`config.mk`:
```
export PLATFORM = ihp-sg13g2
export DESIGN_NAME = sparse_row_streamer
export DESIGN_NICKNAME = d
export VERILOG_FILES = /design/src/rtl/sparse_row_streamer_pkg.sv /design/src/rtl/sparse_row_streamer_lsb_prienc.sv /design/src/rtl/sparse_row_streamer.sv
export SDC_FILE = /design/constraint.sdc
export NUM_CORES = 2
export LEC_CHECK = 0
export ABC_AREA = 1
export BUFFER_PORTS_ARGS = -buffer_cell sg13g2_buf_2
export CAP_MARGIN = 5
export CORE_MARGIN = 20
export CORE_UTILIZATION = 57
export CTS_BUF_LIST = sg13g2_buf_8
export CTS_CLUSTER_SIZE = 8
export DETAILED_ROUTE_END_ITERATION = 7
export PLACE_DENSITY = 0.79
export SLEW_MARGIN = 0
export SYNTH_ARGS = -nofsm -noshare
export SYNTH_HDL_FRONTEND = slang
export SYNTH_HIERARCHICAL = 1
export SYNTH_SLANG_ARGS = --single-unit
```
`constraint.sdc`:
```
create_clock -name clk -period 2.9 [get_ports clk]
set_clock_uncertainty 0.05 [all_clocks]
set_input_delay 0.29 -clock clk [delete_from_list [all_inputs] [get_ports clk]]
set_output_delay 0.29 -clock clk [all_outputs]
set_load 0.02 [all_outputs]
```
`src/rtl/sparse_row_streamer_pkg.sv`:
```
// Shared defaults and FSM state encoding for the sparse activation row streamer.
package sparse_row_streamer_pkg;

  localparam int DEF_DATA_WIDTH = 8;
  localparam int DEF_ROW_W      = 16;
  localparam int DEF_NUM_ROWS   = 16;
  localparam int DEF_ACT_DEPTH  = 256;
  localparam int DEF_REP_W      = 3;

  // Encoding is visible on the debug state port, so values are pinned.
  typedef enum logic [2:0] {
    ST_IDLE   = 3'd0,
    ST_HDR    = 3'd1,
    ST_STREAM = 3'd2,
    ST_WAIT   = 3'd3,
    ST_DONE   = 3'd4
  } state_t;

endpackage

```
`src/rtl/sparse_row_streamer_lsb_prienc.sv`:
```
// Lowest-set-bit priority encoder with popcount for a row flag mask.
module sparse_row_streamer_lsb_prienc #(
  parameter int W = 16,
  localparam int IW = $clog2(W)
) (
  input  logic [W-1:0] vec,
  output logic [IW-1:0] idx,
  output logic          any,
  output logic [IW:0]   cnt
);

  // Scan from the top down so the last hit is the lowest set bit; count ones.
  always_comb begin
    // NOTE: every output gets a default first so no path leaves it unassigned (no latch).
    idx = '0;
    any = 1'b0;
    cnt = '0;
    for (int i = W - 1; i >= 0; i--) begin
      if (vec[i]) begin
        idx = IW'(i);
        any = 1'b1;
      end
    end
    for (int i = 0; i < W; i++) begin
      cnt = cnt + (IW + 1)'(vec[i]);
    end
  end

endmodule

```
`src/rtl/sparse_row_streamer.sv`:
```
// Buffers row flag bitmaps and zero-compressed activations, then streams each
// row's nonzero values with their column index over valid/ready, with optional
// per-row replay and explicit zero-row signalling.
module sparse_row_streamer
  import sparse_row_streamer_pkg::*;
#(
  parameter int DATA_WIDTH = DEF_DATA_WIDTH,
  parameter int ROW_W      = DEF_ROW_W,
  parameter int NUM_ROWS   = DEF_NUM_ROWS,
  parameter int ACT_DEPTH  = DEF_ACT_DEPTH,
  parameter int REP_W      = DEF_REP_W,
  localparam int COL_W     = $clog2(ROW_W),
  localparam int ROWI_W    = $clog2(NUM_ROWS),
  localparam int ACT_AW    = $clog2(ACT_DEPTH)
) (
  input  logic                  clk,
  input  logic                  reset,
  input  logic                  wr_req_flag,
  input  logic [ROW_W-1:0]      wr_data_flag,
  input  logic                  wr_req_act,
  input  logic [DATA_WIDTH-1:0] wr_data_act,
  input  logic                  mode,
  input  logic [REP_W-1:0]      cfg_replay,
  input  logic                  start,
  input  logic                  out_ready,
  input  logic                  row_cal_done,
  output logic                  out_valid,
  output logic [DATA_WIDTH-1:0] out_data,
  output logic [COL_W-1:0]      out_col,
  output logic [ROWI_W-1:0]     row_index,
  output logic [COL_W:0]        row_val_num,
  output logic [REP_W-1:0]      pass_index,
  output logic                  zero_flag,
  output logic                  busy,
  output logic                  done,
  output logic                  wr_err,
  output logic [2:0]            state
);

  logic [ROW_W-1:0]      flag_mem [NUM_ROWS];
  logic [DATA_WIDTH-1:0] act_mem  [ACT_DEPTH];

  state_t                state_q;
  logic [ROWI_W:0]       flag_wr_ptr;
  logic [ACT_AW:0]       act_wr_ptr;
  logic [ACT_AW-1:0]     rd_ptr, row_base, rd_next, act_rd_addr;
  logic [ROW_W-1:0]      mask, pe_vec, flag_rd;
  logic [DATA_WIDTH-1:0] act_rd;
  logic [COL_W-1:0]      pe_idx;
  logic                  pe_any;
  logic [COL_W:0]        pe_cnt;
  logic                  mode_l;
  logic [REP_W-1:0]      rep_l, eff_rep;
  logic                  flag_full, act_full, flag_we, act_we, wr_drop;
  logic                  more_passes, last_row;

  assign flag_full = (flag_wr_ptr == (ROWI_W + 1)'(NUM_ROWS));
  assign act_full  = (act_wr_ptr == (ACT_AW + 1)'(ACT_DEPTH));
  assign flag_we   = wr_req_flag && (state_q == ST_IDLE) && !flag_full;
  assign act_we    = wr_req_act && (state_q == ST_IDLE) && !act_full;
  assign wr_drop   = (wr_req_flag && !flag_we) || (wr_req_act && !act_we);

  // In STREAM the registered outputs are refilled from the next activation, so
  // the single read port looks one word ahead; in HDR it reads the row's first word.
  assign rd_next     = (rd_ptr == ACT_AW'(ACT_DEPTH - 1)) ? '0 : rd_ptr + ACT_AW'(1);
  assign act_rd_addr = (state_q == ST_STREAM) ? rd_next : rd_ptr;
  assign act_rd      = act_mem[act_rd_addr];
  assign flag_rd     = flag_mem[row_index];

  // The encoder sees the fresh row bitmap in HDR and the remaining mask afterwards.
  assign pe_vec = (state_q == ST_HDR) ? flag_rd : mask;

  assign eff_rep     = (rep_l == '0) ? REP_W'(1) : rep_l;
  assign more_passes = mode_l && (pass_index < eff_rep - REP_W'(1));
  assign last_row    = ({1'b0, row_index} + (ROWI_W + 1)'(1)) == flag_wr_ptr;
  assign state       = state_q;

  sparse_row_streamer_lsb_prienc #(.W(ROW_W)) u_prienc (
    .vec (pe_vec),
    .idx (pe_idx),
    .any (pe_any),
    .cnt (pe_cnt)
  );

  // Buffer writes into the flag and activation arrays.
  always_ff @(posedge clk) begin
    // NOTE: storage arrays have no reset; contents are only read after being written.
    if (flag_we) flag_mem[flag_wr_ptr[ROWI_W-1:0]] <= wr_data_flag;
    if (act_we)  act_mem[act_wr_ptr[ACT_AW-1:0]]   <= wr_data_act;
  end

  // Control FSM with all outputs registered; also owns the write pointers.
  always_ff @(posedge clk or negedge reset) begin
    if (!reset) begin
      // NOTE: state is updated with non-blocking assignments so every branch sees pre-edge values.
      state_q     <= ST_IDLE;
      flag_wr_ptr <= '0;
      act_wr_ptr  <= '0;
      rd_ptr      <= '0;
      row_base    <= '0;
      mask        <= '0;
      mode_l      <= 1'b0;
      rep_l       <= '0;
      out_valid   <= 1'b0;
      out_data    <= '0;
      out_col     <= '0;
      row_index   <= '0;
      row_val_num <= '0;
      pass_index  <= '0;
      zero_flag   <= 1'b0;
      busy        <= 1'b0;
      done        <= 1'b0;
      wr_err      <= 1'b0;
    end else begin
      zero_flag <= 1'b0;
      done      <= 1'b0;
      if (flag_we) flag_wr_ptr <= flag_wr_ptr + (ROWI_W + 1)'(1);
      if (act_we)  act_wr_ptr  <= act_wr_ptr + (ACT_AW + 1)'(1);
      if (start && (state_q == ST_IDLE)) wr_err <= 1'b0;
      if (wr_drop) wr_err <= 1'b1;

      case (state_q)
        ST_IDLE: begin
          if (start) begin
            if (flag_wr_ptr != '0) begin
              mode_l  <= mode;
              rep_l   <= cfg_replay;
              busy    <= 1'b1;
              state_q <= ST_HDR;
            end else begin
              done    <= 1'b1;
              state_q <= ST_DONE;
            end
          end
        end
        ST_HDR: begin
          row_val_num <= pe_cnt;
          if (!pe_any) begin
            mask      <= '0;
            zero_flag <= 1'b1;
            state_q   <= ST_WAIT;
          end else begin
            out_valid <= 1'b1;
            out_col   <= pe_idx;
            out_data  <= act_rd;
            mask      <= pe_vec & (pe_vec - ROW_W'(1));
            state_q   <= ST_STREAM;
          end
        end
        ST_STREAM: begin
          // mask holds the columns still to send after the beat currently presented.
          if (out_ready) begin
            rd_ptr <= rd_next;
            if (pe_any) begin
              out_col  <= pe_idx;
              out_data <= act_rd;
              mask     <= mask & (mask - ROW_W'(1));
            end else begin
              out_valid <= 1'b0;
              state_q   <= ST_WAIT;
            end
          end
        end
        ST_WAIT: begin
          if (row_cal_done) begin
            if (more_passes) begin
              pass_index <= pass_index + REP_W'(1);
              rd_ptr     <= row_base;
              state_q    <= ST_HDR;
            end else begin
              pass_index <= '0;
              row_base   <= rd_ptr;
              if (last_row) begin
                busy    <= 1'b0;
                done    <= 1'b1;
                state_q <= ST_DONE;
              end else begin
                row_index <= row_index + ROWI_W'(1);
                state_q   <= ST_HDR;
              end
            end
          end
        end
        ST_DONE: begin
          flag_wr_ptr <= '0;
          act_wr_ptr  <= '0;
          rd_ptr      <= '0;
          row_base    <= '0;
          row_index   <= '0;
          row_val_num <= '0;
          pass_index  <= '0;
          state_q     <= ST_IDLE;
        end
        default: state_q <= ST_IDLE;
      endcase
    end
  end

endmodule

```
`ihp-sg13g2_excerpts/config.mk`:
```
# Some lines of ihp-sg13g2/config.mk
# The design's config.mk overrides what is set with ?=.
export DONT_USE_CELLS += \
sg13g2_lgcp_1 \
sg13g2_sighold \
sg13g2_slgcp_1 \
sg13g2_dfrbp_2
export MIN_ROUTING_LAYER    ?= Metal2
export MAX_ROUTING_LAYER    ?= Metal5
```
`ihp-sg13g2_excerpts/tech.lef`:
```
# Some lines of ihp-sg13g2/lef/sg13g2_tech.lef
LAYER Metal1
  TYPE ROUTING ;
  DIRECTION HORIZONTAL ;
  PITCH 0.42 ;
  WIDTH 0.16 ;
END Metal1
LAYER Metal2
  TYPE ROUTING ;
  DIRECTION VERTICAL ;
  PITCH 0.48 ;
  WIDTH 0.20 ;
END Metal2
LAYER Metal3
  TYPE ROUTING ;
  DIRECTION HORIZONTAL ;
  PITCH 0.42 ;
  WIDTH 0.20 ;
END Metal3
LAYER Metal4
  TYPE ROUTING ;
  DIRECTION VERTICAL ;
  PITCH 0.48 ;
  WIDTH 0.20 ;
END Metal4
LAYER Metal5
  TYPE ROUTING ;
  DIRECTION HORIZONTAL ;
  PITCH 0.42 ;
  WIDTH 0.20 ;
END Metal5
# Some lines of ihp-sg13g2/lef/sg13g2_stdcell.lef
SITE CoreSite
  CLASS CORE ;
  SIZE 0.48 BY 3.78 ;
END CoreSite
```
`ihp-sg13g2_excerpts/setRC.tcl`:
```
# Some lines of ihp-sg13g2/setRC.tcl
# Resistance in kohm and capacitance in pF, per um of wire. Final timing uses extracted values instead.
set_layer_rc -layer Metal2 -resistance 2.53519E-03 -capacitance 1.69121E-04
set_layer_rc -layer Metal3 -resistance 1.54329E-03 -capacitance 1.82832E-04
set_layer_rc -layer Metal4 -resistance 6.31424E-04 -capacitance 1.66454E-04
set_layer_rc -layer Metal5 -resistance 6.84051E-04 -capacitance 8.57431E-05
set_wire_rc -signal -resistance 2.07259E-03 -capacitance 1.73072E-04
set_wire_rc -clock -resistance 2.48603E-03 -capacitance 1.44812E-04
```
`ihp-sg13g2_excerpts/cells.lib`:
```
/* Parts of the Liberty data used for synthesis and timing (excerpt, values as in the source).
   Cells: for some kinds of gate, the type with the most instances after synthesis. It also covers
   part of the worst setup path after layout. Delay tables are given for some arcs of that path, cut
   to the rows and columns near its slews and loads. Other cells, attributes and tables are omitted.
   */
/* ihp-sg13g2/lib/sg13g2_stdcell_typ_1p20V_25C.lib */
library (sg13g2_stdcell_typ_1p20V_25C) {
  delay_model : table_lookup;
  capacitive_load_unit (1,pf);
  leakage_power_unit : "1pW";
  time_unit : "1ns";
  voltage_unit : "1V";
  nom_temperature : 25;
  nom_voltage : 1.2;
  operating_conditions (sg13g2_stdcell_typ_1p20V_25C) {
    process : 1;
    temperature : 25;
    voltage : 1.2;
  }
  lu_table_template (TIMING_DELAY_7x7ds1) {
    variable_1 : input_net_transition;
    variable_2 : total_output_net_capacitance;
  }
  cell (sg13g2_a21oi_1) {
    area : 9.072;
    cell_leakage_power : 114.477;
    pin (Y) {
      direction : "output";
      function : "!((A1*A2)+B1)";
    }
    pin (A1) {
      direction : "input";
      capacitance : 0.00301392;
      rise_capacitance : 0.00298592;
      fall_capacitance : 0.00304192;
    }
    pin (A2) {
      direction : "input";
      capacitance : 0.00304949;
      rise_capacitance : 0.00309582;
      fall_capacitance : 0.00300316;
    }
    pin (B1) {
      direction : "input";
      capacitance : 0.00287829;
      rise_capacitance : 0.0029488;
      fall_capacitance : 0.00280779;
    }
  }
  cell (sg13g2_a21oi_2) {
    area : 14.5152;
    pin (Y) {
      direction : "output";
      function : "!((A1*A2)+B1)";
      timing () {
        related_pin : "A1";
        timing_sense : negative_unate;
        timing_type : combinational;
        cell_fall (TIMING_DELAY_7x7ds1) {
          index_1 ("0.0186, 0.0966, 0.174");
          index_2 ("0.001, 0.0468, 0.078");
          values ( \
            "0.0360945, 0.133629, 0.197825", \
            "0.0637239, 0.17566, 0.240317", \
            "0.0806653, 0.212489, 0.280869" \
          );
        }
      }
    }
    pin (A1) {
      direction : "input";
      capacitance : 0.00581304;
      rise_capacitance : 0.00575811;
      fall_capacitance : 0.00586796;
    }
    pin (A2) {
      direction : "input";
      capacitance : 0.00608028;
      rise_capacitance : 0.00617136;
      fall_capacitance : 0.0059892;
    }
    pin (B1) {
      direction : "input";
      capacitance : 0.00564011;
      rise_capacitance : 0.00578165;
      fall_capacitance : 0.00549856;
    }
  }
  cell (sg13g2_buf_1) {
    area : 7.2576;
    pin (X) {
      direction : "output";
      function : "A";
      timing () {
        related_pin : "A";
        timing_sense : positive_unate;
        timing_type : combinational;
        cell_rise (TIMING_DELAY_7x7ds1) {
          index_1 ("0.0186, 0.0966, 0.174, 0.3294");
          index_2 ("0.001, 0.0234, 0.039, 0.0648");
          values ( \
            "0.0497009, 0.115315, 0.158891, 0.230819", \
            "0.0829743, 0.149228, 0.192875, 0.26469", \
            "0.103788, 0.170779, 0.214343, 0.286279", \
            "0.132908, 0.202704, 0.246186, 0.317797" \
          );
        }
      }
    }
    pin (A) {
      direction : "input";
      capacitance : 0.00226339;
      rise_capacitance : 0.00229273;
      fall_capacitance : 0.00223405;
    }
  }
  cell (sg13g2_dfrbpq_1) {
    area : 48.9888;
    cell_leakage_power : 510.516;
    pin (Q) {
      direction : "output";
      function : "IQ";
    }
    pin (CLK) {
      direction : "input";
      capacitance : 0.00276968;
      rise_capacitance : 0.00296935;
      fall_capacitance : 0.00253673;
    }
    pin (D) {
      direction : "input";
      capacitance : 0.00141962;
      rise_capacitance : 0.00140953;
      fall_capacitance : 0.00142972;
    }
    pin (RESET_B) {
      direction : "input";
      capacitance : 0.00508666;
      rise_capacitance : 0.00509659;
      fall_capacitance : 0.00507838;
    }
    ff (IQ,IQN) {
      clear : "RESET_B'";
      clocked_on : "CLK";
      next_state : "D";
    }
  }
  cell (sg13g2_inv_1) {
    area : 5.4432;
    cell_leakage_power : 63.0032;
    pin (Y) {
      direction : "output";
      function : "!(A)";
    }
    pin (A) {
      direction : "input";
      capacitance : 0.00286745;
      rise_capacitance : 0.0029192;
      fall_capacitance : 0.00281571;
    }
  }
  cell (sg13g2_nand2_1) {
    area : 7.2576;
    cell_leakage_power : 81.2456;
    pin (Y) {
      direction : "output";
      function : "!(A*B)";
    }
    pin (A) {
      direction : "input";
      capacitance : 0.00288593;
      rise_capacitance : 0.00292764;
      fall_capacitance : 0.00284422;
    }
    pin (B) {
      direction : "input";
      capacitance : 0.00297812;
      rise_capacitance : 0.00309603;
      fall_capacitance : 0.0028602;
    }
  }
  cell (sg13g2_nand3_1) {
    area : 9.072;
    pin (Y) {
      direction : "output";
      function : "!(A*B*C)";
      timing () {
        related_pin : "A";
        timing_sense : negative_unate;
        timing_type : combinational;
        cell_rise (TIMING_DELAY_7x7ds1) {
          index_1 ("0.0186, 0.0966");
          index_2 ("0.001, 0.0234");
          values ( \
            "0.0256186, 0.0893872", \
            "0.0492942, 0.132368" \
          );
        }
      }
    }
    pin (A) {
      direction : "input";
      capacitance : 0.00287977;
      rise_capacitance : 0.00291574;
      fall_capacitance : 0.0028438;
    }
    pin (B) {
      direction : "input";
      capacitance : 0.00300949;
      rise_capacitance : 0.00311491;
      fall_capacitance : 0.00290407;
    }
    pin (C) {
      direction : "input";
      capacitance : 0.00297917;
      rise_capacitance : 0.00310025;
      fall_capacitance : 0.00285809;
    }
  }
  cell (sg13g2_nor2_2) {
    area : 10.8864;
    pin (Y) {
      direction : "output";
      function : "!(A+B)";
      timing () {
        related_pin : "A";
        timing_sense : negative_unate;
        timing_type : combinational;
        cell_fall (TIMING_DELAY_7x7ds1) {
          index_1 ("0.0186, 0.0966, 0.174");
          index_2 ("0.001, 0.0234");
          values ( \
            "0.0236448, 0.0508169", \
            "0.0488899, 0.091966", \
            "0.0630889, 0.119788" \
          );
        }
      }
    }
    pin (A) {
      direction : "input";
      capacitance : 0.00580332;
      rise_capacitance : 0.0057576;
      fall_capacitance : 0.00584904;
    }
    pin (B) {
      direction : "input";
      capacitance : 0.00560432;
      rise_capacitance : 0.00575112;
      fall_capacitance : 0.00545751;
    }
  }
  cell (sg13g2_o21ai_1) {
    area : 9.072;
    cell_leakage_power : 126.64;
    pin (Y) {
      direction : "output";
      function : "!((A1+A2)*B1)";
      timing () {
        related_pin : "A1";
        timing_sense : negative_unate;
        timing_type : combinational;
        cell_rise (TIMING_DELAY_7x7ds1) {
          index_1 ("0.0186, 0.0966, 0.174");
          index_2 ("0.001, 0.0234");
          values ( \
            "0.0668415, 0.223627", \
            "0.0953483, 0.256032", \
            "0.113884, 0.283765" \
          );
        }
      }
    }
    pin (A1) {
      direction : "input";
      capacitance : 0.00337155;
      rise_capacitance : 0.00346418;
      fall_capacitance : 0.00327892;
    }
    pin (A2) {
      direction : "input";
      capacitance : 0.0033406;
      rise_capacitance : 0.00352754;
      fall_capacitance : 0.00315366;
    }
    pin (B1) {
      direction : "input";
      capacitance : 0.00320963;
      rise_capacitance : 0.00329962;
      fall_capacitance : 0.00311964;
    }
  }
}
```
Use of the excerpt's cells after synthesis
{"cell": "nand2_1", "n": 3199, "area_um2": 23217.1}
{"cell": "o21ai_1", "n": 2966, "area_um2": 26907.6}
{"cell": "dfrbpq_1", "n": 2385, "area_um2": 116838.3}
{"cell": "nand3_1", "n": 983, "area_um2": 8917.8}
{"cell": "a21oi_1", "n": 934, "area_um2": 8473.2}
{"cell": "inv_1", "n": 672, "area_um2": 3657.8}
{"cell": "buf_1", "n": 417, "area_um2": 3026.4}
{"cell": "a21oi_2", "n": 10, "area_um2": 145.2}
{"cell": "nor2_2", "n": 9, "area_um2": 98.0}
{"cell": "other types (27)", "n": 2191, "area_um2": 27383.2}
{"cell": "all cells", "n": 13766, "area_um2": 218664.5}

Cell delays on the worst setup path of the routed design
Loads are pin plus wire capacitance. Wire resistance can move a delay away from a plain table lookup.
{"block": "layout_path_start", "path_kind": "register to register", "launch_clock_arrival_ns": 0.5395}
{"cell": "dfrbpq_2", "pins": "CLK -> Q", "edges": "rise -> fall", "input_wire_delay_ns": 0.0000, "in_slew_ns": 0.0374, "fanout": 4, "load_pF": 0.0312, "cell_delay_ns": 0.2169}
{"cell": "buf_8", "pins": "A -> X", "edges": "fall -> fall", "input_wire_delay_ns": 0.0001, "in_slew_ns": 0.0601, "fanout": 2, "load_pF": 0.0284, "cell_delay_ns": 0.0925}
{"cell": "inv_8", "pins": "A -> Y", "edges": "fall -> rise", "input_wire_delay_ns": 0.0004, "in_slew_ns": 0.0269, "fanout": 6, "load_pF": 0.0479, "cell_delay_ns": 0.0356}
{"cell": "buf_16", "pins": "A -> X", "edges": "rise -> rise", "input_wire_delay_ns": 0.0003, "in_slew_ns": 0.0321, "fanout": 6, "load_pF": 0.0499, "cell_delay_ns": 0.0719}
{"cell": "buf_1", "pins": "A -> X", "edges": "rise -> rise", "input_wire_delay_ns": 0.0000, "in_slew_ns": 0.0263, "fanout": 1, "load_pF": 0.0071, "cell_delay_ns": 0.0708}
{"cell": "buf_1", "pins": "A -> X", "edges": "rise -> rise", "input_wire_delay_ns": 0.0001, "in_slew_ns": 0.0378, "fanout": 6, "load_pF": 0.0332, "cell_delay_ns": 0.1507}
{"cell": "nand2b_1", "pins": "B -> Y", "edges": "rise -> fall", "input_wire_delay_ns": 0.0008, "in_slew_ns": 0.1409, "fanout": 1, "load_pF": 0.0065, "cell_delay_ns": 0.0980}
{"cell": "nand3_1", "pins": "A -> Y", "edges": "fall -> rise", "input_wire_delay_ns": 0.0001, "in_slew_ns": 0.0621, "fanout": 1, "load_pF": 0.0046, "cell_delay_ns": 0.0509}
{"cell": "nand3_1", "pins": "A -> Y", "edges": "rise -> fall", "input_wire_delay_ns": 0.0000, "in_slew_ns": 0.0550, "fanout": 1, "load_pF": 0.0044, "cell_delay_ns": 0.0770}
{"cell": "nand3_1", "pins": "B -> Y", "edges": "fall -> rise", "input_wire_delay_ns": 0.0000, "in_slew_ns": 0.0644, "fanout": 1, "load_pF": 0.0038, "cell_delay_ns": 0.0549}
{"cell": "a21o_1", "pins": "A1 -> X", "edges": "rise -> rise", "input_wire_delay_ns": 0.0000, "in_slew_ns": 0.0667, "fanout": 2, "load_pF": 0.0171, "cell_delay_ns": 0.1534}
{"cell": "nand2_1", "pins": "A -> Y", "edges": "rise -> fall", "input_wire_delay_ns": 0.0003, "in_slew_ns": 0.0813, "fanout": 3, "load_pF": 0.0190, "cell_delay_ns": 0.1359}
{"cell": "[6 not listed]"}
{"cell": "buf_1", "pins": "A -> X", "edges": "rise -> rise", "input_wire_delay_ns": 0.0001, "in_slew_ns": 0.0780, "fanout": 1, "load_pF": 0.0063, "cell_delay_ns": 0.0906}
{"cell": "a21oi_2", "pins": "A1 -> Y", "edges": "rise -> fall", "input_wire_delay_ns": 0.0000, "in_slew_ns": 0.0364, "fanout": 3, "load_pF": 0.0129, "cell_delay_ns": 0.0684}
{"cell": "buf_1", "pins": "A -> X", "edges": "fall -> fall", "input_wire_delay_ns": 0.0001, "in_slew_ns": 0.0734, "fanout": 2, "load_pF": 0.0082, "cell_delay_ns": 0.0937}
{"cell": "nand2_1", "pins": "B -> Y", "edges": "fall -> rise", "input_wire_delay_ns": 0.0001, "in_slew_ns": 0.0356, "fanout": 1, "load_pF": 0.0040, "cell_delay_ns": 0.0412}
{"cell": "nand3_1", "pins": "B -> Y", "edges": "rise -> fall", "input_wire_delay_ns": 0.0000, "in_slew_ns": 0.0370, "fanout": 1, "load_pF": 0.0050, "cell_delay_ns": 0.0842}
{"cell": "nand2_1", "pins": "B -> Y", "edges": "fall -> rise", "input_wire_delay_ns": 0.0000, "in_slew_ns": 0.0767, "fanout": 2, "load_pF": 0.0098, "cell_delay_ns": 0.0757}
{"cell": "nor2_2", "pins": "A -> Y", "edges": "rise -> fall", "input_wire_delay_ns": 0.0000, "in_slew_ns": 0.0604, "fanout": 2, "load_pF": 0.0070, "cell_delay_ns": 0.0467}
{"cell": "o21ai_1", "pins": "A1 -> Y", "edges": "fall -> rise", "input_wire_delay_ns": 0.0000, "in_slew_ns": 0.0293, "fanout": 3, "load_pF": 0.0147, "cell_delay_ns": 0.1670}
{"cell": "buf_1", "pins": "A -> X", "edges": "rise -> rise", "input_wire_delay_ns": 0.0001, "in_slew_ns": 0.1779, "fanout": 1, "load_pF": 0.0066, "cell_delay_ns": 0.1214}
{"cell": "xor2_1", "pins": "A -> X", "edges": "rise -> rise", "input_wire_delay_ns": 0.0000, "in_slew_ns": 0.0413, "fanout": 1, "load_pF": 0.0038, "cell_delay_ns": 0.0990}
{"cell": "nand2_1", "pins": "B -> Y", "edges": "rise -> fall", "input_wire_delay_ns": 0.0000, "in_slew_ns": 0.0593, "fanout": 1, "load_pF": 0.0042, "cell_delay_ns": 0.0622}
{"cell": "o21ai_1", "pins": "B1 -> Y", "edges": "fall -> rise", "input_wire_delay_ns": 0.0000, "in_slew_ns": 0.0500, "fanout": 1, "load_pF": 0.0024, "cell_delay_ns": 0.0412}
{"block": "layout_path_end", "t_arrival_ns": 3.2354, "required_ns": 3.2538, "slack_ns": 0.0183}

==> results.md <==
- Worst slew margin: 73.65%
- Clk slew on worst S/H paths: 0.04 ns
- Cells after Synth: 13770
- Detailed-route via count: 104900
- Worst hold path startpoint: out_ready
- Syn Area/Cell: 15.88 µm²
- Drt via density: 6.050
- Final slew viol count: 0
- CP max stage cell: dfrbpq_2
- Max-fanout violation count: 1
- DIE WIDTH: 659.4 µm
- Die area: 434800 µm²
- Slowest stage delay, CP: 0.22 ns
- Outcome: finished with violations
- H-tree depth: 6
- Leak: 9649 nW
- DRC: 0
- Hold path depth: 6
- GRT Overall Usage: 13.97%
- CTS sink cnt: 2385
- # port buffers: 66
- Area grow syn2layout: 12.73%
- Pre-CTS setup slack: -0.2856 ns
- Overall Power: 0.1075 W
- Worst EP arrival: 3.24 ns
- CTS tree: done
- TritonRoute pass-1 iters: 5
- Routed Antenna Nets: 0
- R2r endpoint: row_val_num[2]
- Wire length on Metal2: 238200 µm
- Crit path launch type: register
- Number of buffers created by CTS: 380
- Antenna violations before repair: 3
- Well Taps: 0
- Metal3 WL: 216300 µm
- Final worst-path cycle share: 99.37%
- Total Wirelength: 491800 µm
- Worst min path class: in2reg
- Max Clk Rate: 347.0 MHz
- Initial core utilization: 57.32%
- Worst EP required: 3.25 ns
- Slack of the critical path: 0.01834 ns
- Die Y: 659.4 µm
- Worst Hold Path EP: rd_ptr[6]
- Synth warnings: 4
- Mapped cell area: 218700 µm²
- Max_cap viols: 0
- Seq/Total Area, Yosys: 53.43%
- Min cycle time layout: 2.882 ns
- CTS root buf: buf_8
- Routed wl Metal4: 36740 µm
- Maximum VDD drop: 15.63 mV
- Boundary Pins: 67
- R2R Setup Slk: 0.02 ns
- Critical path class: reg2reg
- Ant. Diodes: 0
- Core region area: 381500 µm²
- First-pass GRT wire length: 726200 µm
- RSZ-0062 raised after global routing: yes
- Final Hold Vio Count: 0
- Largest net degree at the start of global routing: 17
- Crit. End Element: register
- Remaining Overflow, GRT: 0
- Worst reg-to-reg path cell count: 29
- Vias in the first global route: 99560
- CTS max path bufs: 4
- FF+latch count, synth: 2385
- Worst r2r src: row_index[0]
- Worst-margin pin slew: 0.6608 ns
- GP Congestion: 0.5008
- Pwr dens: 436.1 nW/µm²
- # nets final: 17360
- HPWL Detailed: 378400 µm
- Std-Cell Rows: 163
- Setup Viol. Count Final: 0
- Proportion of layout cells with a drive suffix above 1: 6.319%
- Failing checks: max-fanout violations
- Clock latency on the worst-skew pair: 0.54 ns
- Yosys cell types: 36
- Critical Path Most Common Cell: nand3_1
- Synth Flop Type: dfrbpq_1
- Wire per inst: 28.35 µm
- DRT iter0 DRCs: 7275
- CP Max Fanout: 6
## per-stage QoR
stage	util, %	TNS, ns	cells	hold WS, ns	instance area [µm²]
2_1_floorplan	-	0	16070	0.2105	235400
3_3_place_gp	61.79	-0.1131	16870	0.2235	235800
3_5_place_dp	61.80	-1.893	16870	0.2286	235800
4_1_cts	64.46	0	17320	0.03017	245900
5_1_grt	64.61	-0.5626	17350	0.01525	246500
6_report	64.61	0	17350	0.1689	246500
## registers in the layout (all words and copies together) (netlist names), 4 cells and up
name         cells
out_col          4
flag_wr_ptr      5
row_val_num      5
rd_ptr           8
flag_mem       256
act_wr_ptr       9
mask            15
act_mem       2048
row_base         8
out_data         8
row_index        4
## synth_stat cells, types with 18 or more instances
cell      number  area [µm²]
nand2_2       18       196.0
nand3_1      983        8918
o21ai_1     2966       26910
and2_1        22       199.6
nor2_1       209        1517
buf_1        417        3026
a221oi_1     111        1611
nor3_1       134        1216
buf_2        390        3538
nand3b_1      37       469.9
nand2_1     3199       23220
buf_4        340        4935
dfrbpq_1    2385      116800
a21o_1        23       292.1
a21oi_1      934        8473
a22oi_1       41       444.8
nand2b_1     395        3583
inv_1        672        3658
xnor2_1       23       333.8
nor2b_1       86       780.2
buf_8        291        6864
## layout by cell type (no fill, tap or decap), types with 4 or more instances in the layout
cell,n
nand3b_1,37
nor2b_1,85
nor3_1,131
dfrbpq_1,2382
buf_16,9
xnor2_1,23
a221oi_1,111
nor3_2,8
nor2_2,14
a21oi_1,931
nand3_1,983
nand2_2,26
a22oi_1,41
buf_2,397
nand2_1,3191
tiehi,2304
buf_4,97
xor2_1,4
a21oi_2,13
inv_4,4
and3_1,10
buf_8,501
o21ai_1,2966
and2_1,22
dlygate4sd3_1,31
a21o_1,23
inv_1,668
inv_8,4
nand2b_1,395
mux2_1,10
nor2_1,204
buf_1,1692
inv_2,17
## power by group
part / switching (W) / total, W / internal [W]
combinational: 0.0271 / 0.0413 / 0.0141
sequential: 0.000743 / 0.0475 / 0.0467
clock: 0.00855 / 0.0188 / 0.0102
## kinds of logic after synthesis
group	after synthesis	share of synthesized area [%]
XOR/XNOR	27	0.1792
buffers and inverters	2144	10.47
other	1	0.003319
AND/OR/NAND/NOR	5114	18.51
AO/OA/AOI/OAI	4085	17.32
flip-flops	2385	53.43
multiplexers	10	0.08298
## worst max-delay path by stage
stage	from	endpoint	slack, ns	cells after the start
after global routing	row_index[0]	row_val_num[2]	-0.17	28
after floorplan	row_index[0]	row_val_num[3]	0.10	28
after CTS	row_index[0]	row_val_num[3]	0.007	29
after detailed placement	state[1]	out_data[3]	-0.29	23
final	row_index[0]	row_val_num[2]	0.02	29
after global placement	row_index[0]	row_val_num[3]	-0.04	28
## final cells by class
type                            count  area (µm²)
Multi-Input combinational cell   9236       79030
Tie cell                         2304       16720
Clock buffer                      401        9458
Sequential cell                  2385      116800
Timing Repair Buffer             2326       20560
Clock inverter                      2       23.59
Inverter                          691        3852
Fill cell                       19170      135000
## repair_timing
item,in CTS,in global routing
hold buffers,31,0
resized for setup,11,86
pin swaps,13,49
setup buffers,12,25
setup endpoints to repair,12,28
endpoints found under the hold margin,70,0
## routing by layer
layer	track usage (%)	share of wire, %	vias up
Metal1	-	-	52360
Metal2	33.49	48	48170
Metal3	22.37	44	4353
Metal4	1.110	7.5	50
Metal5	0.01312	0.099	-
## critical path: cells and delay by family (launching register included)
family / cells / cell delay, ns
compound gates: 4 / 0.43
xor+xnor: 1 / 0.10
buf+inv: 10 / 0.92
flops: 1 / 0.22
simple gates: 14 / 1.02
No activity file was read; power rests on OpenSTA's default activity.
